File: config.mk
export PLATFORM = ihp-sg13g2
export DESIGN_NAME = alu_sequencer
export DESIGN_NICKNAME = d
export VERILOG_FILES = /design/src/rtl/alu_sequencer.sv
export SDC_FILE = /design/constraint.sdc
export NUM_CORES = 1
export LEC_CHECK = 0
export ABC_AREA = 1
export BUFFER_PORTS_ARGS = -buffer_cell sg13g2_buf_2
export CAP_MARGIN = 10
export CORE_MARGIN = 20
export CORE_UTILIZATION = 38
export CTS_BUF_LIST = sg13g2_buf_2 sg13g2_buf_4 sg13g2_buf_8
export CTS_CLUSTER_DIAMETER = 40
export DETAILED_ROUTE_END_ITERATION = 10
export GPL_ROUTABILITY_DRIVEN = 0
export PLACE_DENSITY = 0.6
export SETUP_SLACK_MARGIN = 0.2
export SYNTH_ARGS = -nofsm -noshare
export SYNTH_HDL_FRONTEND = slang
export SYNTH_SLANG_ARGS = --single-unit
File: constraint.sdc
create_clock -name clk_i -period 1.8 [get_ports clk_i]
set_input_delay 0 -clock clk_i [delete_from_list [all_inputs] [get_ports clk_i]]
set_output_delay 0 -clock clk_i [all_outputs]
set_load 0.1 [all_outputs]
File: src/rtl/alu_sequencer.sv
// ============================================================================
// alu_sequencer: fetch/execute sequencer that drives the ALU decoder and memory
// Revision: 1.0
// ============================================================================
`default_nettype none

module alu_sequencer (
  input  logic        clk_i,
  input  logic        resetn_i,
  input  logic        run_i,
  input  logic [15:0] mem_rdata_i,
  input  logic        mem_ack_i,
  input  logic        alu_cout_i,
  input  logic [15:0] rn_val_i,
  input  logic [15:0] addr_val_i,
  output logic        mem_req_o,
  output logic        mem_we_o,
  output logic [15:0] mem_addr_o,
  output logic [15:0] instr_o,
  output logic        carry_o,
  output logic        reg_we_o,
  output logic [15:0] pc_o,
  output logic [2:0]  state_o,
  output logic        halted_o
);

  typedef enum logic [2:0] {
    S_IDLE  = 3'd0,
    S_FETCH = 3'd1,
    S_EXEC  = 3'd2,
    S_EXEC2 = 3'd3,
    S_MEM   = 3'd4,
    S_WB    = 3'd5,
    S_HALT  = 3'd6
  } state_t;

  typedef enum logic [2:0] {
    C_NOP   = 3'd0,
    C_ALU   = 3'd1,
    C_MUL   = 3'd2,
    C_MEMRD = 3'd3,
    C_MEMWR = 3'd4,
    C_STK   = 3'd5,
    C_JMP   = 3'd6,
    C_HALT  = 3'd7
  } class_t;

  state_t      state_q, state_d;
  logic [15:0] pc_q, pc_d;
  logic [15:0] instr_q, instr_d;
  logic        carry_q, carry_d;
  logic [15:0] addr_q, addr_d;
  class_t      cls;
  state_t      done_state;

  always_comb begin
    cls = C_NOP;
    case (instr_q[15:11]) inside
      5'b00001, 5'b0001?, 5'b00100, 5'b00101, 5'b0011?,
      5'b01000, 5'b01010, 5'b01011, 5'b01100: cls = C_ALU;
      5'b01001: cls = C_MUL;
      5'b01110: cls = C_MEMRD;
      5'b01111: cls = C_MEMWR;
      5'b01101: cls = C_STK;
      5'b11100: cls = C_JMP;
      5'b11111: cls = C_HALT;
      default:  cls = C_NOP;
    endcase
  end

  // RUN is only consulted here and in IDLE
  assign done_state = run_i ? S_FETCH : S_IDLE;

  always_comb begin
    state_d    = state_q;
    pc_d       = pc_q;
    instr_d    = instr_q;
    carry_d    = carry_q;
    addr_d     = addr_q;
    mem_req_o  = 1'b0;
    mem_we_o   = 1'b0;
    mem_addr_o = 16'h0000;
    reg_we_o   = 1'b0;
    case (state_q)
      S_IDLE: begin
        if (run_i) state_d = S_FETCH;
      end
      S_FETCH: begin
        mem_req_o  = 1'b1;
        mem_addr_o = pc_q;
        if (mem_ack_i) begin
          instr_d = mem_rdata_i;
          pc_d    = pc_q + 16'd1;
          state_d = S_EXEC;
        end
      end
      S_EXEC: begin
        case (cls)
          C_ALU: begin
            reg_we_o = 1'b1;
            carry_d  = alu_cout_i;
            state_d  = done_state;
          end
          C_MUL: state_d = S_EXEC2;
          C_MEMRD, C_MEMWR, C_STK: begin
            addr_d  = addr_val_i;
            state_d = S_MEM;
          end
          C_JMP: begin
            pc_d    = rn_val_i;
            state_d = done_state;
          end
          C_HALT:  state_d = S_HALT;
          default: state_d = done_state;
        endcase
      end
      S_EXEC2: begin
        reg_we_o = 1'b1;
        carry_d  = alu_cout_i;
        state_d  = done_state;
      end
      S_MEM: begin
        mem_req_o  = 1'b1;
        mem_addr_o = addr_q;
        // stack ops write on push (bit 6 set), read on pop
        mem_we_o   = (cls == C_MEMWR) || ((cls == C_STK) && instr_q[6]);
        if (mem_ack_i) state_d = (cls == C_MEMWR) ? done_state : S_WB;
      end
      S_WB: begin
        reg_we_o = 1'b1;
        state_d  = done_state;
      end
      S_HALT:  state_d = S_HALT;
      default: state_d = S_IDLE;
    endcase
  end

  always_ff @(posedge clk_i) begin
    if (!resetn_i) begin
      state_q <= S_IDLE;
      pc_q    <= 16'h0000;
      instr_q <= 16'h0000;
      carry_q <= 1'b0;
      addr_q  <= 16'h0000;
    end else begin
      state_q <= state_d;
      pc_q    <= pc_d;
      instr_q <= instr_d;
      carry_q <= carry_d;
      addr_q  <= addr_d;
    end
  end

  assign instr_o  = instr_q;
  assign carry_o  = carry_q;
  assign pc_o     = pc_q;
  assign state_o  = state_q;
  assign halted_o = (state_q == S_HALT);

endmodule

`default_nettype wire

File: ihp-sg13g2_excerpts/config.mk
# Excerpt of ihp-sg13g2/config.mk
# The design's config.mk overrides what is set with ?=.
export DONT_USE_CELLS += \
sg13g2_lgcp_1 \
sg13g2_sighold \
sg13g2_slgcp_1 \
sg13g2_dfrbp_2
export MIN_ROUTING_LAYER    ?= Metal2
export MAX_ROUTING_LAYER    ?= Metal5
File: ihp-sg13g2_excerpts/tech.lef
# Excerpt of ihp-sg13g2/lef/sg13g2_tech.lef
LAYER Metal1
  TYPE ROUTING ;
  DIRECTION HORIZONTAL ;
  PITCH 0.42 ;
  WIDTH 0.16 ;
END Metal1
LAYER Metal2
  TYPE ROUTING ;
  DIRECTION VERTICAL ;
  PITCH 0.48 ;
  WIDTH 0.20 ;
END Metal2
LAYER Metal3
  TYPE ROUTING ;
  DIRECTION HORIZONTAL ;
  PITCH 0.42 ;
  WIDTH 0.20 ;
END Metal3
LAYER Metal4
  TYPE ROUTING ;
  DIRECTION VERTICAL ;
  PITCH 0.48 ;
  WIDTH 0.20 ;
END Metal4
LAYER Metal5
  TYPE ROUTING ;
  DIRECTION HORIZONTAL ;
  PITCH 0.42 ;
  WIDTH 0.20 ;
END Metal5
# Excerpt of ihp-sg13g2/lef/sg13g2_stdcell.lef
SITE CoreSite
  CLASS CORE ;
  SIZE 0.48 BY 3.78 ;
END CoreSite
File: ihp-sg13g2_excerpts/setRC.tcl
# Excerpt of ihp-sg13g2/setRC.tcl
# Resistance in kohm and capacitance in pF, per um of wire. Final timing uses extracted values instead.
set_layer_rc -layer Metal2 -resistance 2.53519E-03 -capacitance 1.69121E-04
set_layer_rc -layer Metal3 -resistance 1.54329E-03 -capacitance 1.82832E-04
set_layer_rc -layer Metal4 -resistance 6.31424E-04 -capacitance 1.66454E-04
set_layer_rc -layer Metal5 -resistance 6.84051E-04 -capacitance 8.57431E-05
set_wire_rc -signal -resistance 2.07259E-03 -capacitance 1.73072E-04
set_wire_rc -clock -resistance 2.48603E-03 -capacitance 1.44812E-04
File: ihp-sg13g2_excerpts/cells.lib
/* Excerpt of the cell library that the flow read, with its values unchanged. Cells: for some kinds
   of gate, the type with the most total area after synthesis (run 1). It also covers part of the
   worst setup path after layout (run 1). Delay tables are given for some arcs of that path.
   Everything else is left out. */
/* ihp-sg13g2/lib/sg13g2_stdcell_typ_1p20V_25C.lib */
library (sg13g2_stdcell_typ_1p20V_25C) {
  delay_model : table_lookup;
  capacitive_load_unit (1,pf);
  leakage_power_unit : "1pW";
  time_unit : "1ns";
  voltage_unit : "1V";
  nom_temperature : 25;
  nom_voltage : 1.2;
  operating_conditions (sg13g2_stdcell_typ_1p20V_25C) {
    process : 1;
    temperature : 25;
    voltage : 1.2;
  }
  lu_table_template (TIMING_DELAY_7x7ds1) {
    variable_1 : input_net_transition;
    variable_2 : total_output_net_capacitance;
  }
  cell (sg13g2_a21oi_1) {
    area : 9.072;
    cell_leakage_power : 114.477;
    pin (Y) {
      direction : "output";
      function : "!((A1*A2)+B1)";
      max_capacitance : 0.3;
    }
    pin (A1) {
      direction : "input";
      capacitance : 0.00301392;
    }
    pin (A2) {
      direction : "input";
      capacitance : 0.00304949;
    }
    pin (B1) {
      direction : "input";
      capacitance : 0.00287829;
    }
  }
  cell (sg13g2_buf_2) {
    area : 9.072;
    pin (X) {
      direction : "output";
      function : "A";
      max_capacitance : 0.6;
      timing () {
        related_pin : "A";
        timing_sense : positive_unate;
        timing_type : combinational;
        cell_fall (TIMING_DELAY_7x7ds1) {
          index_1 ("0.0186, 0.0966, 0.174, 0.3294, 0.6408, 1.263, 2.5074");
          index_2 ("0.001, 0.0468, 0.078, 0.1296, 0.216, 0.36, 0.6");
          values ( \
            "0.0610477, 0.122568, 0.157706, 0.215185, 0.311077, 0.470558, 0.736255", \
            "0.0973287, 0.160149, 0.195372, 0.252816, 0.348678, 0.508213, 0.773823", \
            "0.121182, 0.185907, 0.221283, 0.278717, 0.374545, 0.533945, 0.799671", \
            "0.154834, 0.224317, 0.259635, 0.317004, 0.4127, 0.572011, 0.837483", \
            "0.200369, 0.278554, 0.314848, 0.371552, 0.466412, 0.625818, 0.890958", \
            "0.25536, 0.348347, 0.386094, 0.442896, 0.537948, 0.696205, 0.961124", \
            "0.323575, 0.436744, 0.478766, 0.539276, 0.635419, 0.794093, 1.05872" \
          );
        }
      }
    }
    pin (A) {
      direction : "input";
      capacitance : 0.00261926;
    }
  }
  cell (sg13g2_dfrbpq_1) {
    area : 48.9888;
    cell_leakage_power : 510.516;
    pin (Q) {
      direction : "output";
      function : "IQ";
      max_capacitance : 0.3;
    }
    pin (CLK) {
      direction : "input";
      capacitance : 0.00276968;
    }
    pin (D) {
      direction : "input";
      capacitance : 0.00141962;
    }
    pin (RESET_B) {
      direction : "input";
      capacitance : 0.00508666;
    }
    ff (IQ,IQN) {
      clear : "RESET_B'";
      clocked_on : "CLK";
      next_state : "D";
    }
  }
  cell (sg13g2_nand2_1) {
    area : 7.2576;
    cell_leakage_power : 81.2456;
    pin (Y) {
      direction : "output";
      function : "!(A*B)";
      max_capacitance : 0.3;
    }
    pin (A) {
      direction : "input";
      capacitance : 0.00288593;
    }
    pin (B) {
      direction : "input";
      capacitance : 0.00297812;
    }
  }
  cell (sg13g2_nand4_1) {
    area : 10.8864;
    pin (Y) {
      direction : "output";
      function : "!(A*B*C*D)";
      max_capacitance : 0.3;
      timing () {
        related_pin : "C";
        timing_sense : negative_unate;
        timing_type : combinational;
        cell_fall (TIMING_DELAY_7x7ds1) {
          index_1 ("0.0186, 0.0966, 0.174, 0.3294, 0.6408, 1.263, 2.5074");
          index_2 ("0.001, 0.0234, 0.039, 0.0648, 0.108, 0.18, 0.3");
          values ( \
            "0.0791897, 0.257114, 0.379621, 0.581898, 0.920276, 1.48483, 2.42468", \
            "0.10484, 0.287102, 0.410026, 0.612881, 0.951772, 1.51633, 2.45636", \
            "0.122763, 0.31317, 0.436788, 0.639716, 0.978718, 1.5433, 2.48382", \
            "0.149237, 0.359991, 0.487556, 0.692292, 1.03187, 1.59691, 2.53813", \
            "0.184844, 0.43981, 0.57861, 0.793643, 1.13878, 1.70466, 2.64554", \
            "0.231357, 0.56474, 0.728882, 0.968928, 1.3381, 1.91894, 2.86522", \
            "0.305536, 0.750595, 0.96008, 1.24848, 1.67121, 2.30329, 3.28792" \
          );
        }
      }
    }
    pin (A) {
      direction : "input";
      capacitance : 0.00287103;
    }
    pin (B) {
      direction : "input";
      capacitance : 0.00301034;
    }
    pin (C) {
      direction : "input";
      capacitance : 0.00302907;
    }
    pin (D) {
      direction : "input";
      capacitance : 0.00299934;
    }
  }
  cell (sg13g2_nor3_2) {
    area : 16.3296;
    pin (Y) {
      direction : "output";
      function : "!(A+B+C)";
      max_capacitance : 0.6;
      timing () {
        related_pin : "A";
        timing_sense : negative_unate;
        timing_type : combinational;
        cell_rise (TIMING_DELAY_7x7ds1) {
          index_1 ("0.0186, 0.0966, 0.174, 0.3294, 0.6408, 1.263, 2.5074");
          index_2 ("0.001, 0.0468, 0.078, 0.1296, 0.216, 0.36, 0.6");
          values ( \
            "0.0698204, 0.274513, 0.411829, 0.638429, 1.01783, 1.65016, 2.70379", \
            "0.0948904, 0.301871, 0.439684, 0.66699, 1.04692, 1.67923, 2.73304", \
            "0.109775, 0.323608, 0.461461, 0.688967, 1.06903, 1.70201, 2.75691", \
            "0.128533, 0.362803, 0.502901, 0.731004, 1.11134, 1.74478, 2.79978", \
            "0.149125, 0.428172, 0.57874, 0.814054, 1.19694, 1.83053, 2.88534", \
            "0.168562, 0.527175, 0.698296, 0.957682, 1.35908, 2.00138, 3.05584", \
            "0.199321, 0.666973, 0.881741, 1.18385, 1.63132, 2.31513, 3.39595" \
          );
        }
      }
    }
    pin (A) {
      direction : "input";
      capacitance : 0.00575969;
    }
    pin (B) {
      direction : "input";
      capacitance : 0.0057518;
    }
    pin (C) {
      direction : "input";
      capacitance : 0.00557185;
    }
  }
  cell (sg13g2_o21ai_1) {
    area : 9.072;
    cell_leakage_power : 126.64;
    pin (Y) {
      direction : "output";
      function : "!((A1+A2)*B1)";
      max_capacitance : 0.3;
    }
    pin (A1) {
      direction : "input";
      capacitance : 0.00337155;
    }
    pin (A2) {
      direction : "input";
      capacitance : 0.0033406;
    }
    pin (B1) {
      direction : "input";
      capacitance : 0.00320963;
    }
  }
}
# Word level (Yosys, flattened, before mapping)
# Cells that the tools add are included.
totals:
  mem_bits_rw: 0
  latchBits: 0
  word_cells: 77
  ff_bits: 52
  memories: 0
  romBits: 0
  output_inout_bits: 56
classes:
  n_bitwise: 0
  multipliers: 0
  n_div: 0
  n_shift: 0
  n_reduce_logical: 14
  addsub: 1
  mux: 24
  order_cmp: 0
  n_eq_ne: 33
ops:
  columns: ["cell", "count"]
  rows:
  - ["$pmux 16 s2", 2]
  - ["$eq 5x4->1 const B", 8]
  - ["$mux 3", 11]
  - ["$mux 16", 2]
  - ["$eq 3x3->1 const B", 7]
  - ["$pmux 3 s6", 1]
  - ["$add 16x1->16 const B", 1]
  - ["$eq 3x2->1 const B", 4]
  - ["$eq 5x3->1 const B", 2]
  - ["$eq 5x5->1 const B", 2]
  - ["$pmux 3 s3", 1]
  - ["$reduce_or 9->1", 1]
  - ["$eq 3x1->1 const B", 2]
  - ["$ne 2x2->1 const B", 3]
  - ["$reduce_and 2->1", 3]
  - ["$reduce_and 3->1", 2]
  - ["$eq 5x1->1 const B", 1]
  - ["$mux 1", 5]
  - ["$eq 4x1->1 const B", 1]
  - ["$eq 4x2->1 const B", 1]
  - ["$ne 2x1->1 const B", 2]
  - ["$pmux 1 s2", 2]
  - ["$reduce_bool 2->1", 2]
  - ["$reduce_or 2->1", 2]
  - ["other kinds (4)", 4]

# Logic depth before layout (Yosys ltp)
# Gate-level depths: netlist (run 1).
depth:
  word_depth: 12
  ltp_mapped: 11
  mapped_depth_nobuf: 11

# Worst setup path before layout (run 1)
# No wires, ideal clock.
synth_path:
  path_kind: "register -> register"
  start: "reg state_q[2], in the netlist state_o[2]"
  end: "reg state_q[0], in the netlist state_o[0]"
  path_buffers: 0
  setup_time_ns: 0.136
  path_slack_ns: -0.241
  synth_period_minus_slack_ns: 2.041
  path_stages_with_launch: 12
  arrival_ns: 1.905
  cell_sequence: "dfrbpq_1 inv_1 nor2_1 inv_1 nor2_1 inv_1 nand2_1 a22oi_1 inv_1 a21o_1 nor3_1 a221oi_1"
synth_via:
  elab_chain_cells: 3
  elab_cells_between_ends: 13
  cone_classes: "eq/ne (9); mux (1); reduce/logical (3)"
synth_lines:
  columns: ["item", "line_no", "text"]
  rows:
  - ["start: declaration", "48", "state_t state_q, state_d;"]
  - ["start signal: assignment", "146", "state_q <= state_d;"]
  - ["$eq 3x3->1, or another cell as far along", "84", "case (state_q)"]
  - ["$reduce_or 2->1 (no source line) or $ne 2x2->1 (tied branches)", null, null]
  - ["$pmux 3 s6 or $reduce_and 3->1 (tied branches)", null, null]
# Parallel ways exist; a longest one is shown, timed or not.
# A chain may end at the register's enable or synchronous reset.

# Worst setup path in the final report (run 1)
layout_path:
  start: "reg pc_q[1], in the netlist pc_o[1]"
  end: "reg pc_q[7], in the netlist pc_o[7]"
layout_via:
  elab_chain_cells: 3
layout_lines:
  columns: ["item", "line_no", "text"]
  rows:
  - ["start: declaration", "49", "logic [15:0] pc_q, pc_d;"]
  - ["start signal: assignment", "147", "pc_q <= pc_d;"]
  - ["$add 16x1->16", "93", "pc_d = pc_q + 16'd1;"]
  - ["$mux 16", "91", "if (mem_ack_i) begin"]
  - ["$pmux 16 s2", "84", null]
# No other way between the ends. The select of a mux whose other input is x is not followed.

# Cells and area after synthesis (run 1), for the excerpt's cell types
synth_cell_usage:
  columns: ["cell", "count", "total_area_um2"]
  rows:
  - ["dfrbpq_1", 52, 2547.4]
  - ["o21ai_1", 68, 616.9]
  - ["a21oi_1", 55, 499.0]
  - ["nand2_1", 48, 348.4]
  - ["nor3_2", 3, 49.0]
  - ["nand4_1", 2, 21.8]
  - ["other types (20)", 142, 1117.6]
  - ["total", 370, 5200.0]

# Slew, load and delay along the final worst setup path (run 1)
# Loads are pin plus wire capacitance. Wire resistance can move a delay away from a plain table lookup.
layout_path_start:
  path_kind: "register -> register"
  launch_clock_arrival_ns: 0.2398
layout_path_arcs:
  columns: ["cell", "pins", "edges", "wire_delay_in_ns", "input_transition_ns", "fanout", "output_load_pF", "arc_delay_ns", "t_out_ns"]
  rows:
  - ["dfrbpq_2", "CLK to Q", "rise to rise", 0.0000, 0.0561, 4, 0.0194, 0.2143, 0.4541]
  - ["nand2_2", "A to Y", "rise to fall", 0.0001, 0.0516, 4, 0.0189, 0.0792, 0.5334]
  - ["nor3_2", "A to Y", "fall to rise", 0.0002, 0.0702, 4, 0.0179, 0.1623, 0.6959]
  - ["nand4_1", "C to Y", "rise to fall", 0.0001, 0.1428, 1, 0.0032, 0.1337, 0.8298]
  - ["buf_2", "A to X", "fall to fall", 0.0000, 0.0829, 3, 0.0142, 0.1089, 0.9387]
  - ["buf_1", "A to X", "fall to fall", 0.0001, 0.0354, 1, 0.0042, 0.0676, 1.0064]
  - ["buf_1", "A to X", "fall to fall", 0.0001, 0.0234, 1, 0.0053, 0.0653, 1.0718]
  - ["buf_1", "A to X", "fall to fall", 0.0001, 0.0260, 1, 0.0033, 0.0614, 1.1333]
  - ["buf_1", "A to X", "fall to fall", 0.0000, 0.0206, 1, 0.0060, 0.0658, 1.1991]
  - ["buf_1", "A to X", "fall to fall", 0.0001, 0.0279, 1, 0.0035, 0.0627, 1.2619]
  - ["buf_1", "A to X", "fall to fall", 0.0000, 0.0212, 1, 0.0048, 0.0631, 1.3250]
  - ["buf_1", "A to X", "fall to fall", 0.0000, 0.0246, 2, 0.0078, 0.0721, 1.3972]
  - ["a21o_1", "A1 to X", "fall to fall", 0.0001, 0.0334, 2, 0.0087, 0.1194, 1.5167]
  - ["a221oi_1", "B2 to Y", "fall to rise", 0.0001, 0.0430, 1, 0.0049, 0.1509, 1.6677]
layout_path_end:
  arrival_ns: 1.6677
  required_ns: 1.8912
  path_slack_ns: 0.2234

==> results of run 1 <==
-- power groups by stage --
stage	registers, mW	logic (mW)	clock network, mW
after floorplan	2.29	0.530	0
after global placement	1.85	1.27	0
after detailed placement	1.86	1.28	0
after CTS	1.83	1.34	0.513
after global routing	1.84	1.45	0.547
final	1.83	1.35	0.494
-- layout make-up --
cell class / instances / area (um^2)
tie cells: 52 / 377
clock inverters: 4 / 21.8
clock buffers: 12 / 158
multi-input cells: 234 / 2120
flip-flops and latches: 52 / 2560
fillers: 758 / 5590
inverters: 65 / 361
repair buffers: 192 / 2030
-- kinds of logic (layout without fill, tap and decap cells) --
family	count (synthesis)	in the layout
flip-flops	52	52
buffers and inverters	83	273
AND/OR/NAND/NOR	95	95
AO/OA/AOI/OAI	137	137
XOR/XNOR	2	2
other	1	52
-- flip-flops by register name (all words and copies together), names as in the netlist --
name     cells
state_o      3
carry_o      1
pc_o        16
addr_q      16
instr_o     16
-- metrics by stage --
stage	setup WS, ps	utilization	total power [mW]	hold WS (ps)
2_1_floorplan	114	-	2.82	99.4
3_3_place_gp	286	0.501	3.12	172
3_5_place_dp	219	0.501	3.13	176
4_1_cts	210	0.565	3.68	7.56
5_1_grt	108	0.577	3.84	20.5
6_report	223	0.577	3.68	12.9
-- layer usage --
layer	global-route usage	share of wire	wire length [um]	vias to the layer above
Metal5	0	0	0	-
Metal3	0.114	0.42	5860	57
Metal1	-	-	-	1700
Metal4	0	0.019	268	0
Metal2	0.195	0.56	7780	1421
-- critical path: cells and delay by family (launching register included) --
family / cells / cell delay (ps)
AOI/OAI and AO/OA: 2 / 270
buffers and inverters: 8 / 570
DFF: 1 / 210
and+or+nand+nor: 3 / 370
-- what timing repair did --
action / 4_1_cts / 5_1_grt
pin swaps: 0 / 4
setup endpoints to repair: 1 / 25
hold buffers: 41 / 0
setup buffers: 0 / 13
endpoints found under the hold margin: 39 / 0
gates resized for setup: 1 / 17
-- cell usage in the layout (no fill, tap or decap) --
master and instances:
buf_2 114, o21ai_1 68, inv_1 67, a21oi_1 55
tiehi 52, nand2_1 45, dfrbpq_1 45, dlygate4sd3_1 41
buf_1 32, nor2_1 17, buf_4 16, nand3_1 11
a221oi_1 7, dfrbpq_2 7, a21o_1 5, nor3_1 5
nand2_2 4, nor3_2 3, nand2b_1 3, nand4_1 2
xnor2_1 2, a22oi_1 2, nor4_1 2, nor2_2 1
inv_4 1, inv_2 1, nor2b_1 1, and3_1 1
buf_8 1
-- worst max-delay path by stage --
stage                     to  slack [ps]  cells past startpoint
CTS                 pc_o[15]         210                     11
global placement     pc_o[4]         290                      9
floorplan           pc_o[15]         110                     11
global route         pc_o[7]         110                     13
finish               pc_o[7]         220                     13
detailed placement   pc_o[4]         220                      9
==> metrics.txt, run 1 <==
syn_area_per_cell 14.1 um^2; Pwr per Cell Area between 400 and 500 nW/um^2; Period minus WS final roughly 1600 ps; Rows 30; Buffers on Ports 108; CP max stage cell dfrbpq_2; Final TNS setup 0 ps; Slew Limit Headroom 0.887; # Taps 0; number of nets in the layout 659; Die Ht 157 um; RSZ-0062 raised after global routing yes; Synth area leader dfrbpq_1; crit path DAT 1670 ps; startpoint types flop; Yosys top cell area share 0.490; CP max stage delay approximately 210 ps; Unique masters post-synth 26; combinational fraction of design power 0.368; largest family of logic cells by synthesized area compound AO/OA/AOI/OAI gates; Sw Ratio 0.371; endpoints failing hold 0; I/O pin cnt between 100 and 150; CP cell instances nand2_2, nor3_2, nand4_1, buf_2, buf_1, buf_1, buf_1, buf_1, buf_1, buf_1, buf_1, a21o_1, a221oi_1; H-tree Lvls 3; CP most frequent cell buf_1; Core ar. between 10,000 and 15,000 um^2; Hold WC Path Type input pin to flop; register share of total power 0.498; highest clock rate between 0.6 and 0.7 GHz; XOR/XNOR Fraction of Synth Area 0.00558; outcome finished clean; Crit. Startpoint pc_o[1]; Root Driver buf_4; Post-Synthesis Cell Area 5200 um^2; synth-to-layout area growth 46.8%; max-slew violations 0; Power Internal 2.31 mW; max-capacitance violation count 0; vias in the first global route 3,202; max-fanout violation count 0; number of CTS-inserted buffers 9; post-synthesis mux area share 0; top cells by count, synth o21ai_1, inv_1, a21oi_1; hold path depth 3; CP required around 1900 ps; Final HPWL DP around 11,000 um; Placed Cells incl. Taps 541; most frequent cell after synthesis o21ai_1; hold endpoint pc_o[2]; Yosys reg bits 52; Max IR drop VDD approximately 5.7 mV; final wirelength 13,900 um; final setup violation count 0; initial antenna violation count 0; Main synth FF type dfrbpq_1; Post-Syn Instances 370; worst hold start rn_val_i[2]; First DRT Iteration DRCs approximately 190; DR WL/cell 22.8 um; leakage power 392 nW; CTS tree done; register area share after synthesis 0.490; Post-DP Area between 6000 and 7000 um^2; diode count 0; largest net degree at the start of global routing 9; first-pass iteration count of the detailed router 5; Least-Margin Pin Slew 283 ps; vias per std cell 5.20; design area 7640 um^2; CP Max Fanout 4; Compound-Gate Fraction of Synth Area 0.251; critical path type flop to flop; DIE WIDTH 157 um; layout cell share with drive strength beyond 1 0.242; FF-to-FF setup slack 220 ps; Final ANT Viol Nets 0; Die ar. 24,600 um^2; first-pass GRT wire length 20,700 um; grt ovf 0; Synth area leaders dfrbpq_1, o21ai_1, a21oi_1, nand2_1, inv_1; Clock Skews roughly 7.7 ps; area share of and/or/nand/nor cells after synthesis 0.149; worst flop-to-flop path startpoint pc_o[1]; Worst-Skew Late Latency 240 ps; Initial Util 0.393; Residual DRC 0; FF-to-FF End pc_o[7]; Clock transition at path regs 60 ps; CP Capture Type flop; Clk pwr share 0.134; final std cells w/o fill ~610; Clock Sinks 52; worst-case clock buffer depth 2; total track usage 0.0749; Reg2Reg Depth 13; YS warnings 1; Psw 1.36 mW; detailed-route via count 3,178; final period utilization 0.876
No activity file was read; power rests on OpenSTA's default activity.
==> inputs of run 2 (changes only) <==
- MAX_ROUTING_LAYER: unset -> Metal4
==> metrics.txt, run 2 (synthesis gave the netlist of run 1 again) <==
RSZ-0062 raised after global routing yes; Final TNS setup 0 ps; DIE WIDTH roughly 160 um; Clock transition at path regs approximately 60 ps; final wirelength 14,000 um; final std cells w/o fill 611; Buffers on Ports between 100 and 150; First DRT Iteration DRCs approximately 170; FF-to-FF setup slack roughly 270 ps; Sw Ratio 0.371; detailed-route via count 3,210; Residual DRC 0; max-fanout violation count 0; CP max stage delay 210 ps; I/O pin cnt 109; Root Driver buf_4; Least-Margin Pin Slew between 200 and 300 ps; most frequent cells in the layout buf_2, o21ai_1, inv_1; Clk pwr share 0.134; Clock Sinks 52; layout cell share with drive strength beyond 1 0.245; Slew Limit Headroom 0.885; register share of total power 0.498; # Taps 0; CP Max Fanout 4; Die Ht about 160 um; CP most frequent cell buf_1; Worst-Skew Late Latency between 200 and 250 ps; Pwr per Cell Area ~480 nW/um^2; endpoints failing hold 0; combinational fraction of design power 0.368; first-pass GRT wire length 20,700 um; worst-case clock buffer depth 2; worst hold start rn_val_i[2]; Hold WC Path Type input pin to flop; number of fillers in the final layout 751; initial antenna violation count 0; max-slew violations 0; commonest non-fill, non-tap cell in the layout buf_2; number of CTS-inserted buffers 9; crit path DAT between 1500 and 2000 ps; DR WL/cell 22.9 um; max-capacitance violation count 0; Final HPWL DP 10,800 um; outcome finished clean; Crit path max-delay family buffers and inverters; CP cell instances nand2_2, nor3_2, nand4_1, buf_2, buf_1, buf_1, buf_1, buf_1, buf_1, buf_1, buf_1, a21o_1, a221oi_1; final period utilization 0.850; CP required 1890 ps; Power Internal about 2.3 mW; Initial Util 0.393; Rows 30; Buf/Inv on CP 8; Crit. Startpoint pc_o[1]; H-tree Lvls 3; leakage power 392 nW; total track usage 0.104; vias per std cell 5.25; largest net degree at the start of global routing 9; final core utilization 0.578; Final ANT Viol Nets 0; highest clock rate 0.654 GHz; grt ovf 0; startpoint types flop; diode count 0; area of the multi-input gates around 2100 um^2; first-pass iteration count of the detailed router 4; worst flop-to-flop path startpoint pc_o[1]; Period minus WS final between 1500 and 2000 ps; critical path type flop to flop; Core ar. approximately 13,000 um^2; Psw 1.36 mW; CP Capture Type flop; Max IR drop VDD 6.45 mV; final setup violation count 0; sequential cell area roughly 2600 um^2; vias in the first global route ~3,200; synth-to-layout area growth 47.0%; CP max stage cell dfrbpq_2; Die ar. ~25,000 um^2; Placed Cells incl. Taps 541; CTS tree done; number of nets in the layout between 600 and 700; Clock Skews 8.29 ps
[run 2: path summary, 6_finish.rpt]
path,endpoint,depth (start not counted)
hold / removal,pc_o[2],3
hold reg to reg,addr_q[0],2
setup reg to reg,pc_o[7],13
setup / recovery,pc_o[7],13
[run 2: final cells by class]
cell class	count	share of cell area
tie cells	52	0.0494
multi-input cells	234	0.278
flip-flops and latches	52	0.335
clock inverters	4	0.00285
repair buffers	192	0.267
inverters	65	0.0472
clock buffers	12	0.0206
[run 2: what timing repair did]
item                                   in CTS  in global routing
setup buffers                               0                 13
endpoints found under the hold margin      39                  0
pin swaps                                   0                  1
resized for setup                           1                 20
setup endpoints to repair                   1                 25
hold buffers                               41                  0
[run 2: tightest hold or removal path: stages]
cell and delay, ps:
buf_2 60, a22oi_1 80, a21oi_1 80
[run 2: layer usage]
layer | track usage | share of wire | routed length, um | vias up
Metal1 | - | - | - | 1695
Metal2 | 0.196 | 0.54 | 7590 | 1423
Metal3 | 0.114 | 0.42 | 5920 | 92
Metal4 | 0 | 0.035 | 493 | 0
Metal5 | - | 0 | 0 | -
[run 2: power by group through the flow]
stage	clock network, mW	logic [mW]	registers, mW
3_3_place_gp	0	1.27	1.85
4_1_cts	0.513	1.34	1.83
5_1_grt	0.550	1.45	1.84
6_report	0.494	1.35	1.83
2_1_floorplan	0	0.530	2.29
3_5_place_dp	0	1.28	1.86
[run 2: stage by stage]
| stage | area, um^2 | power (mW) | hold slack (ps) | worst slack, ps |
|---|---|---|---|---|
| final | 7650 | 3.68 | 9.73 | 270 |
| after global routing | 7650 | 3.84 | 17.6 | 149 |
| after CTS | 7470 | 3.68 | 7.56 | 210 |
| after detailed placement | 6620 | 3.13 | 176 | 219 |
| after global placement | 6620 | 3.12 | 172 | 286 |
| after floorplan | 5590 | 2.82 | 99.4 | 114 |
==> inputs of run 3 (changes only) <==
- HOLD_SLACK_MARGIN: unset -> 0.02
- clock period: 1.8 -> 1.6 ns (I/O delays scaled with it)
==> metrics.txt, run 3 (synthesis gave the netlist of run 1 again) <==
outcome finished clean; Buffers on Ports 108; max-fanout violation count 0; CP most frequent cell buf_1; CP cell instances nand2_2, nor3_2, nand4_1, buf_1, buf_2, buf_2, buf_1, buf_1, buf_1, buf_2, a21o_1, a221oi_1; worst-case clock buffer depth 2; diode count 0; max-slew violations 0; Initial Util 0.393; most frequent cells in the layout buf_2, o21ai_1, inv_1; FF-to-FF setup slack ~160 ps; number of nets in the layout 672; total track usage 0.104; DR WL/cell 22.0 um; final period utilization 0.900; highest clock rate 0.695 GHz; Die ar. 24,600 um^2; endpoints failing hold 0; CP max stage delay 210 ps; CTS tree done; vias per std cell approximately 5; layout cell share with drive strength beyond 1 0.279; vias in the first global route around 3,300; grt ovf 0; largest net degree at the start of global routing 9; Die Ht 157 um; final wirelength 13,700 um; Core ar. about 13,000 um^2; leakage power 384 nW; # Taps 0; Hold WC Path Type input pin to flop; Final HPWL DP 10,600 um; first-pass GRT wire length 20,700 um; CP max stage cell dfrbpq_2; Pwr per Cell Area 537 nW/um^2; Slew Limit Headroom 0.882; DIE WIDTH 157 um; H-tree Lvls 3; CP required 1710 ps; detailed-route via count 3,200; synth-to-layout area growth 51.1%; max-capacitance violation count 0; final hold slack a little under 30 ps; CP Max Fanout 3; Root Driver buf_4; startpoint types flop; final setup violation count 0; RSZ-0062 raised after global routing yes; CP Capture Type flop; crit path DAT 1550 ps; critical path type flop to flop; Clock Skews about 11 ps; Max IR drop VDD 9.32 mV; number of fillers in the final layout 740; Residual DRC 0; Period minus WS final 1440 ps; commonest non-fill, non-tap cell in the layout buf_2; final core utilization 0.594; Clock Sinks 52; first-pass iteration count of the detailed router 4; initial antenna violation count 0; I/O pin cnt 109; First DRT Iteration DRCs 220; Rows 30; number of CTS-inserted buffers 9; Final ANT Viol Nets 0; Worst-Skew Late Latency 240 ps; Clock transition at path regs around 60 ps; Least-Margin Pin Slew around 300 ps
run 3: per-layer routing:
metal	wire length (um)	vias to the layer above	global-route usage
Metal2	7550	1400	0.194
Metal3	5810	78	0.114
Metal4	384	0	0.000943
Metal1	-	1722	-
Metal5	0	-	-
run 3: critical path: cells and delay by family, from the launching register on:
| kind | cells | cell delay, ps |
|---|---|---|
| AND/OR/NAND/NOR | 3 | 310 |
| buffers and inverters | 7 | 530 |
| AO/OA/AOI/OAI | 2 | 260 |
| flip-flops | 1 | 210 |
run 3: power breakdown:
part           internal, mW  total, mW  switching, mW
registers              1.97       2.06         0.0891
logic                 0.426       1.60           1.18
clock network         0.251      0.556          0.305
run 3: through the flow:
stage	TNS [ps]	power [mW]	area (um^2)	worst slack (ps)	cells
3_5_place_dp	0	3.56	6700	196	547
4_1_cts	0	4.17	7670	200	616
5_1_grt	0	4.40	7860	67.6	624
3_3_place_gp	0	3.54	6700	264	547
2_1_floorplan	-139	3.21	5640	-85.4	421
6_report	0	4.22	7860	160	624
run 3: layout make-up:
cell class | instances | area, um^2 | share of cell area
tie | 52 | 377 | 0.0480
clock inverter | 4 | 21.8 | 0.00277
timing repair buffer | 205 | 2170 | 0.276
inverter | 65 | 374 | 0.0476
clock buffer | 12 | 158 | 0.0201
sequential | 52 | 2570 | 0.327
multi-input combinational | 234 | 2190 | 0.279
run 3: final timing paths:
path,start,to,depth (start not counted)
worst max-delay path,pc_o[0],pc_o[7],12
worst min-delay path,rn_val_i[14],pc_o[14],5
worst max register to register,pc_o[0],pc_o[7],12
worst min register to register,addr_q[12],addr_q[12],2
run 3: what timing repair did:
action                     CTS  global route
pin swaps                    2            14
hold endpoints to repair    44             0
hold buffers                42             0
setup buffers               11             8
gates resized for setup      5            30
setup endpoints to repair    4            29
